[config.mk]
export PLATFORM = asap7
export DESIGN_NAME = mag_row_feeder
export DESIGN_NICKNAME = d
export VERILOG_FILES = /design/src/rtl/canny_pkg.sv /design/src/rtl/mag_row_feeder_line_buffer.sv /design/src/rtl/mag_row_feeder.sv
export SDC_FILE = /design/constraint.sdc
export NUM_CORES = 2
export LEC_CHECK = 0
export ABC_AREA = 1
export BUFFER_PORTS_ARGS = -buffer_cell BUFx2_ASAP7_75t_R
export CAP_MARGIN = 20
export CORE_MARGIN = 1.5
export CORE_UTILIZATION = 40
export CORNER = BC
export DETAILED_ROUTE_END_ITERATION = 8
export GPL_TIMING_DRIVEN = 0
export HOLD_SLACK_MARGIN = 5.0
export SLEW_MARGIN = 20
export SYNTH_ARGS = -nofsm -noshare
export SYNTH_HDL_FRONTEND = slang
export SYNTH_SLANG_ARGS = --single-unit
[constraint.sdc]
# times in ps, capacitances in fF
create_clock -name clk -period 850 [get_ports clk]
set_clock_uncertainty 20 [all_clocks]
set_input_delay 42.5 -clock clk [delete_from_list [all_inputs] [get_ports clk]]
set_output_delay 42.5 -clock clk [all_outputs]
set_load 0.5 [all_outputs]
[src/rtl/canny_pkg.sv]
// Types and widths shared across the Canny pipeline: magnitude/angle widths,
// the {mag, angle} pixel word and the row feeder state encoding.
package canny_pkg;

    localparam int MAG_W = 20;
    localparam int ANG_W = 2;

    typedef enum logic [1:0] {
        IDLE,
        FILL,
        STREAM,
        FLUSH
    } rowfeed_state_t;

    typedef struct packed {
        logic [MAG_W-1:0] mag;
        logic [ANG_W-1:0] angle;
    } pixel_t;

endpackage

[src/rtl/mag_row_feeder_line_buffer.sv]
// Circular delay line: dout is the word written DEPTH enabled cycles ago.
// Latency: DEPTH enables; no backpressure, advances only on en.
// Only the pointer is reset; stale contents are never observed because the feeder fills rows before emitting.
module line_buffer #(
    parameter int DEPTH = 64,
    parameter int WIDTH = 22
) (
    input  logic             clk,
    input  logic             rst,
    input  logic             en,
    input  logic [WIDTH-1:0] din,
    output logic [WIDTH-1:0] dout
);

    localparam int AW = (DEPTH > 1) ? $clog2(DEPTH) : 1;

    logic [WIDTH-1:0] mem [DEPTH];
    logic [AW-1:0]    ptr;

    // Read-before-write at the same slot gives exactly DEPTH cycles of delay.
    assign dout = mem[ptr];

    always_ff @(posedge clk or negedge rst) begin
        if (!rst) begin
            ptr <= '0;
        end else if (en) begin
            ptr <= (ptr == AW'(DEPTH - 1)) ? '0 : ptr + AW'(1);
        end
    end

    always_ff @(posedge clk) begin
        if (en) begin
            mem[ptr] <= din;
        end
    end

endmodule

[src/rtl/mag_row_feeder.sv]
// Three-row magnitude window (R0 top, R1 centre, R2 current) for NMS; 1-cycle registered output.
// Backpressure: in_ready low only while flushing the bottom pad rows (ROWFEED_EDGE_PAD_EN); no output stall.
// ROWFEED_EDGE_PAD_EN: zero-pad top/bottom so every input row becomes a centre row.
module mag_row_feeder #(
    parameter int IMG_WIDTH  = 64,
    parameter int IMG_HEIGHT = 64,
    parameter int MAG_W      = canny_pkg::MAG_W
) (
    input  logic             clk,
    input  logic             rst,
    input  logic             in_sof,
    input  logic             in_valid,
    output logic             in_ready,
    input  logic [MAG_W-1:0] in_mag,
    input  logic [1:0]       in_angle,
    output logic             out_valid,
    output logic [MAG_W-1:0] R0,
    output logic [MAG_W-1:0] R1,
    output logic [MAG_W-1:0] R2,
    output logic [1:0]       out_angle,
    output logic             out_eof
);

    import canny_pkg::*;

    localparam int CW = (IMG_WIDTH > 1) ? $clog2(IMG_WIDTH) : 1;
    localparam int RW = (IMG_HEIGHT > 1) ? $clog2(IMG_HEIGHT) : 1;
`ifdef ROWFEED_EDGE_PAD_EN
    localparam int FILL_LAST_ROW = 0;
`else
    localparam int FILL_LAST_ROW = 1;
`endif

    rowfeed_state_t   state;
    logic [CW-1:0]    col;
    logic [RW-1:0]    row;
    logic             accept;
    logic             last_col;
    logic             last_row;
    logic             lb_en;
    pixel_t           lb1_din;
    pixel_t           lb1_dout;
    logic [MAG_W-1:0] lb0_dout;

    assign in_ready = (state != FLUSH);
    assign accept   = in_valid & in_ready;
    assign last_col = (col == CW'(IMG_WIDTH - 1));
    assign last_row = (row == RW'(IMG_HEIGHT - 1));

    // While flushing, zeros are shifted in so the buffered bottom rows drain out.
    always_comb begin
        lb1_din = '0;
        lb_en   = accept;
        if (accept) begin
            lb1_din.mag   = in_mag;
            lb1_din.angle = in_angle;
        end
`ifdef ROWFEED_EDGE_PAD_EN
        if (state == FLUSH) begin
            lb_en = 1'b1;
        end
`endif
    end

    line_buffer #(
        .DEPTH (IMG_WIDTH),
        .WIDTH ($bits(pixel_t))
    ) u_lb1 (
        .clk  (clk),
        .rst  (rst),
        .en   (lb_en),
        .din  (lb1_din),
        .dout (lb1_dout)
    );

    line_buffer #(
        .DEPTH (IMG_WIDTH),
        .WIDTH (MAG_W)
    ) u_lb0 (
        .clk  (clk),
        .rst  (rst),
        .en   (lb_en),
        .din  (lb1_dout.mag),
        .dout (lb0_dout)
    );

    always_ff @(posedge clk or negedge rst) begin
        if (!rst) begin
            state     <= IDLE;
            col       <= '0;
            row       <= '0;
            out_valid <= 1'b0;
            out_eof   <= 1'b0;
            R0        <= '0;
            R1        <= '0;
            R2        <= '0;
            out_angle <= '0;
        end else begin
            out_valid <= 1'b0;
            out_eof   <= 1'b0;
            // A sof beat is pixel (0,0) from any accepting state; older rows are simply ignored.
            if (accept && in_sof) begin
                state <= FILL;
                col   <= CW'(1);
                row   <= '0;
            end else begin
                case (state)
                    IDLE: begin
                    end
                    FILL: begin
                        if (accept) begin
                            col <= last_col ? '0 : col + CW'(1);
                            row <= last_col ? row + RW'(1) : row;
                            if (last_col && row == RW'(FILL_LAST_ROW)) begin
                                state <= STREAM;
                            end
                        end
                    end
                    STREAM: begin
                        if (accept) begin
                            out_valid <= 1'b1;
                            R2        <= in_mag;
                            R1        <= lb1_dout.mag;
                            out_angle <= lb1_dout.angle;
`ifdef ROWFEED_EDGE_PAD_EN
                            R0        <= (row == RW'(1)) ? '0 : lb0_dout;
`else
                            R0        <= lb0_dout;
`endif
                            if (last_col && last_row) begin
                                col <= '0;
                                row <= '0;
`ifdef ROWFEED_EDGE_PAD_EN
                                state <= FLUSH;
`else
                                out_eof <= 1'b1;
                                state   <= IDLE;
`endif
                            end else begin
                                col <= last_col ? '0 : col + CW'(1);
                                row <= last_col ? row + RW'(1) : row;
                            end
                        end
                    end
`ifdef ROWFEED_EDGE_PAD_EN
                    FLUSH: begin
                        out_valid <= 1'b1;
                        R2        <= '0;
                        R1        <= lb1_dout.mag;
                        R0        <= lb0_dout;
                        out_angle <= lb1_dout.angle;
                        if (last_col) begin
                            out_eof <= 1'b1;
                            col     <= '0;
                            state   <= IDLE;
                        end else begin
                            col <= col + CW'(1);
                        end
                    end
`endif
                    default: state <= IDLE;
                endcase
            end
        end
    end

endmodule

After elaboration in Yosys (flattened, before gate mapping)
Memory sizes are Yosys's and may differ from the RTL's. A register that Yosys moved wholly into a read port is not among the register bits.
Index checks and enable logic that the tools add are counted.
{"block": "op_classes", "add_sub_neg": 4, "n_mux": 29, "bitwise": 2, "n_eq_ne": 13, "n_reduce_logical": 9}
{"operator": "$mux W6", "n": 12}
{"operator": "$add A6 B1 Y6 const B", "n": 4}
{"operator": "$eq A6 B6 Y1 const B", "n": 4}
{"operator": "$pmux W6 S2", "n": 2}
{"operator": "$mux W22", "n": 1}
{"operator": "$ne A3 B3 Y1 const B", "n": 4}
{"operator": "$mux W2", "n": 5}
{"operator": "$mux W1", "n": 8}
{"operator": "$eq A6 B1 Y1 const B", "n": 1}
{"operator": "$pmux W2 S3", "n": 1}
{"operator": "$reduce_and A3 Y1", "n": 2}
{"operator": "$reduce_and A5 Y1", "n": 1}
{"operator": "$ne A2 B2 Y1 const B", "n": 2}
{"operator": "$logic_and A1 B1 Y1", "n": 3}
{"operator": "$reduce_bool A3 Y1", "n": 1}
{"operator": "$eq A2 B1 Y1 const B", "n": 1}
{"operator": "$eq A2 B2 Y1 const B", "n": 1}
{"operator": "$logic_not A2 Y1", "n": 1}
{"operator": "$and A1 B1 Y1", "n": 1}
{"operator": "$logic_not A1 Y1", "n": 1}
{"operator": "$not A1 Y1", "n": 1}
{"block": "word_totals", "out_inout_bits": 65, "reg_bits": 70, "mem_count": 2, "ramBits": 2688, "inputBits": 26, "elab_cells": 69}
{"name": "u_lb1.mem", "words": 64, "width": 22, "rd": 1, "rd_clocked_by_memory_dff": 0, "write_ports": 1, "line": "mag_row_feeder_line_buffer.sv:17", "rtl": "logic [WIDTH-1:0] mem [DEPTH];"}
{"name": "u_lb0.mem", "words": 64, "width": 20, "rd": 1, "rd_clocked_by_memory_dff": 1, "write_ports": 1, "line": "mag_row_feeder_line_buffer.sv:17"}

Depth between registers and ports, before layout
{"block": "logic_depth", "depth_word": 6, "depth_mapped": 14, "mapped_depth_nobuf": 11}

By module
A second synthesis with hierarchy kept.
{"block": "unflattened", "hier_cells": 15366, "area_unflattened_um2": 1987.706}
{"mod": "line_buffer (u_lb1)", "seq_area_each_um2": 412.847, "cells_each": 7818, "n_inst": 1, "area_each_um2": 1005.845}
{"mod": "line_buffer (u_lb0)", "seq_area_each_um2": 375.522, "cells_each": 7130, "n_inst": 1, "area_each_um2": 923.118}
{"mod": "mag_row_feeder", "seq_area_each_um2": 29.568, "cells_each": 418, "n_inst": 1, "area_each_um2": 58.743}

Least setup slack after synthesis
Ideal clock, no wire load.
{"block": "synth_path", "path_kind": "register to register", "startpoint": "reg state[1]", "endpoint": "mem u_lb1.mem[57][12]", "arrival_time_ps": 244.4, "setup_time_ps": 15.1, "slack_ps": 570.6, "path_stages_with_launch": 11, "synth_period_minus_slack_ps": 279.4, "required_time_ps": 814.9, "path_buffers": 3, "path_cell_list": "DFFASRHQNx1 > INVx2 > NAND2x2 > AND2x4 > BUFx3 > AND3x1 > BUFx3 > NAND2x2 > BUFx2 > NAND2x1 > OA21x2"}
{"block": "synth_via", "elab_chain_cells": 4, "elab_cells_between_ends": 5, "cone_classes": "eq/ne: 1; mux: 3; bitwise: 1"}
{"element": "start: declaration", "line": "mag_row_feeder.sv:34", "rtl": "rowfeed_state_t state;"}
{"element": "start signal: assignment", "line": "mag_row_feeder.sv:89", "rtl": "state <= IDLE;"}
{"element": "start signal: assignment", "line": "mag_row_feeder.sv:103", "rtl": "state <= FILL;"}
{"element": "start signal: assignment", "line": "mag_row_feeder.sv:115", "rtl": "state <= STREAM;"}
{"element": "$ne A2 B2 Y1 (*)", "line": "mag_row_feeder.sv:45", "rtl": "assign in_ready = (state != FLUSH);"}
{"element": "$and A1 B1 Y1 (*)", "line": "mag_row_feeder.sv:46", "rtl": "assign accept = in_valid & in_ready;"}
{"element": "$mux W1", "line": "mag_row_feeder_line_buffer.sv:32", "rtl": "if (en) begin"}
{"element": "$mux W1 (implied by the code)", "line": "mag_row_feeder_line_buffer.sv:33", "rtl": "mem[ptr] <= din;"}
{"element": "end: declaration", "line": "mag_row_feeder_line_buffer.sv:17"}
Mark *: on every way between the ends. The rest lies on a longest branch, timed or not.

Final worst setup path
{"block": "layout_path", "startpoint": "reg u_lb1.ptr[2]", "endpoint": "mem u_lb0.mem[37][4] (netlist name)"}
{"block": "layout_via", "elab_chain_cells": 1}
{"element": "start: declaration", "line": "mag_row_feeder_line_buffer.sv:18", "rtl": "logic [AW-1:0] ptr;"}
{"element": "start signal: assignment", "line": "mag_row_feeder_line_buffer.sv:27", "rtl": "ptr <= (ptr == AW'(DEPTH - 1)) ? '0 : ptr + AW'(1);"}
{"element": "$mem_v2 Z64 W22"}
{"element": "end: declaration", "line": "mag_row_feeder_line_buffer.sv:17"}
No other way between the ends.

==> out/qor.yml <==
global_routing:
  track_usage: 0.198
  grt_pass1_wl_um: 121000
  grt_max_degree: 37
  grt_pass1_vias: 130000
  overflow: 0
setup_path:
  slowest_stage: "DFFASRHQNx1"
  critPathMaxStageDelay_ps: 43
  cp_data_required_time_ps: 920
  arrival_ps: 548
  critPathKind: "reg2reg"
  crit_path_start: "u_lb1.ptr[2]$_DFFE_PN0P_"
  worstReg2RegEnd: "u_lb0.mem[37][4]$_DFFE_PP_"
  worst_path_most_repeated_cell: "BUFx6f"
  endpoint: "u_lb0.mem[37][4]$_DFFE_PP_"
  regToRegStartpoint: "u_lb1.ptr[2]$_DFFE_PN0P_"
  r2r_slack_ps: 372
  path_max_fanout: 10
  start_kind: "flop"
  cp-end-kind: "flop"
  path_cells: "BUFx6f > INVx4 > BUFx6f > BUFx6f > BUFx3 > OAI21x1 > AOI21x1 > OAI21x1 > NAND2x1 > NOR2x1 > BUFx6f > BUFx3 > AOI21x1"
  reg2regPathDepth: 13
clocking:
  cts_num_sinks: 2778
  cts_setup_buffers: 0
  clk_pin_slew_ps: 15
  clockRootBuffer: "BUFx16f"
  cts_tree: "done"
  htree_levels: 4
  clock_latency_ps: 121
  clk_path_buf_depth: 4
  numCtsBuffers: 156
timing:
  fmax_mhz: 2090
  fin_crit_sh: 0.562
  tns_ps: 0
  finalHoldViolations: 0
  report.final.slew_viol_count: 0
  setup_slack_ps: 372
  setup_violations: 0
  tightest_slew_ps: 199
  fin_crit_ps: 478
  rsz0062_at_grt: "false"
  slew_headroom: 0.379
synth:
  ys_types: 41
  syn_inst: 16400
  avgSynthCellArea_sq_um: 0.127
  syn_area_sq_um: 2080
  seq_area_frac_synth: 0.393
  yosys_warnings: 1
  ys_ff_latch: 2778
floorplan:
  initial_core_util: 0.402
  io_pins: 91
  die_width_um: 75.1
  die_h_um: 75.1
  die_area_sq_um: 5640
  placeableCoreArea_sq_um: 5180
  rows: 266
outcome:
  status: "finished clean"
detailed_routing:
  firstDrtPassIters: 6
  drc: 0
  wl_um: 97700
  vias_per_cell: 9.52
  dr.first_iter.drc_count: 2901
  wire_per_inst_um: 5.46
  vias: 170000
  ant_nets: 0
power_and_ir_drop:
  p_leak_nw: 1380
  worst_ir_drop_vdd_mv: 7.34
  power.density_nw_per_um2: 14700
place:
  place_ws_ps: 416
  portBuffers: 89
  dpl.hpwl_um: 68400
  globalplace.congestion: 0.723
  placedCellCount: 17400
cells_and_area:
  diodes: 0
  layoutNonFillerInstCount: 17900
  nets: 17000
  drive_gt1_frac: 0.189
  area_growth_pct: 6.59
hold_path:
  hold_path.class: "reg2reg"
job:
  maxCapViolCount: 0
cell type report:
class,instances,area [sq um]
inverter,1562,68.6
fill,26000,2960
timing repair buffer,322,24.0
tap,800,23.3
clock buffer,243,81.2
buffer,1517,130
clock inverter,34,4.77
tie,90,3.94
multi-input combinational,10600,1060
sequential,2778,818
routing by layer:
layer | global-route usage | vias to the layer above | wire (um)
M6 | 0.00429 | 56 | 380
M2 | 0.382 | 96300 | 29000
M5 | 0.0866 | 258 | 7070
M4 | 0.117 | 2830 | 16400
M7 | 0.00422 | - | 257
M3 | 0.387 | 16800 | 44600
M1 | - | 54100 | -
how the worst min path moves through the flow:
stage / startpoint / to / slack (ps) / cells after the start
2_1_floorplan: rst / R0[0]$_DFFE_PN0P_ / 6 / 0
3_3_place_gp: row[5]$_DFFE_PN0P_ / row[5]$_DFFE_PN0P_ / 19 / 1
3_5_place_dp: row[5]$_DFFE_PN0P_ / row[5]$_DFFE_PN0P_ / 19 / 1
4_1_cts: rst / row[3]$_DFFE_PN0P_ / 6 / 9
5_1_grt: col[3]$_DFFE_PN0P_ / col[3]$_DFFE_PN0P_ / 23 / 1
6_report: col[3]$_DFFE_PN0P_ / col[3]$_DFFE_PN0P_ / 21 / 1
Yosys cell counts, drive strengths merged:
cell type  count  area [sq um]
OA21         733          74.8
BUF         1517           130
NAND2       2090           186
INV         1562          68.6
AND3         117          10.3
OR4            4         0.408
OAI21       1608           188
OR5            1         0.117
AO21        1807           158
DFFASRHQN     90          34.1
AND2         234          20.8
AND4           3         0.306
OA22          27          3.94
AOI21       1222           143
AND5           1         0.117
TIEHI          1        0.0437
OR2           53          4.64
NOR3          68          10.9
DFFHQN      2688           784
OAI22         71          10.4
NOR2        1996           175
AOI221         1         0.204
AOI22        373          54.4
NAND3         32          5.13
AO22           8          1.05
XOR2           8          1.28
OR3            4         0.350
AOI211        92          16.1
worst max-delay path, delay by kind of cell, from the launching register on:
kind | cells | cell delay (ps)
and+or+nand+nor | 2 | 41
DFF | 1 | 43
AOI/OAI and AO/OA | 4 | 73
buffers and inverters | 7 | 172
state kept, by name, summed over array words and instances, names as in the netlist, 2 cells and up:
| signal | flops |
|---|---|
| R0 | 20 |
| state | 2 |
| u_lb1.mem | 1408 |
| u_lb1.ptr | 6 |
| R2 | 20 |
| u_lb0.ptr | 6 |
| u_lb0.mem | 1280 |
| col | 6 |
| row | 6 |
| out_angle | 2 |
| R1 | 20 |
what timing repair did:
| action | CTS | global route |
|---|---|---|
| hold buffers | 231 | 0 |
| resized for setup | 0 | 0 |
| endpoints found under the hold margin | 914 | 0 |
stage by stage:
stage,total power (W),hold slack [ps],cell area (sq um),utilization
5_1_grt,0.0328,22.8,2220,0.428
3_5_place_dp,0.0273,19.1,2120,0.409
3_3_place_gp,0.0273,19.1,2110,0.408
6_report,0.0327,20.6,2220,0.428
4_1_cts,0.0320,5.53,2220,0.428
2_1_floorplan,0.0227,5.60,2080,-
cells in the final DEF (no fill, tap or decap), drive strengths merged:
master | synthesis | routed
AOI221 | 1 | 1
CKINVDC | 0 | 6
AOI211 | 92 | 92
TIEHI | 1 | 90
NAND3 | 32 | 32
DFFHQN | 2688 | 2688
NOR3 | 68 | 68
NOR2 | 1996 | 1996
OA21 | 733 | 733
OR2 | 53 | 53
OAI21 | 1608 | 1608
OR4 | 4 | 4
XOR2 | 8 | 8
AOI21 | 1222 | 1222
OA22 | 27 | 27
AND3 | 117 | 117
INV | 1562 | 1590
AND5 | 1 | 1
AO22 | 8 | 8
OR5 | 1 | 1
BUF | 1517 | 2082
OAI22 | 71 | 71
AOI22 | 373 | 373
OR3 | 4 | 4
NAND2 | 2090 | 2090
AO21 | 1807 | 1807
AND4 | 3 | 3
DFFASRHQN | 90 | 90
AND2 | 234 | 234
cell families (layout without fill, tap and decap cells):
group                  after synthesis  after routing  share of synthesized area
AO/OA/AOI/OAI                     5942           5942                      0.312
AND/OR/NAND/NOR                   4603           4603                      0.199
buffers and inverters             3079           3678                     0.0956
flip-flops                        2778           2778                      0.393
XOR/XNOR                             8              8                   0.000617
other                                1             90                  0.0000210
power breakdown:
part / internal, W / leakage [nW] / switching, W
Combinational: 0.00566 / 902 / 0.0125
Sequential: 0.00856 / 398 / 0.00118
Clock: 0.00285 / 85.3 / 0.00199
Total: 0.0171 / 1380 / 0.0157
No activity file was read; power rests on OpenSTA's default activity.
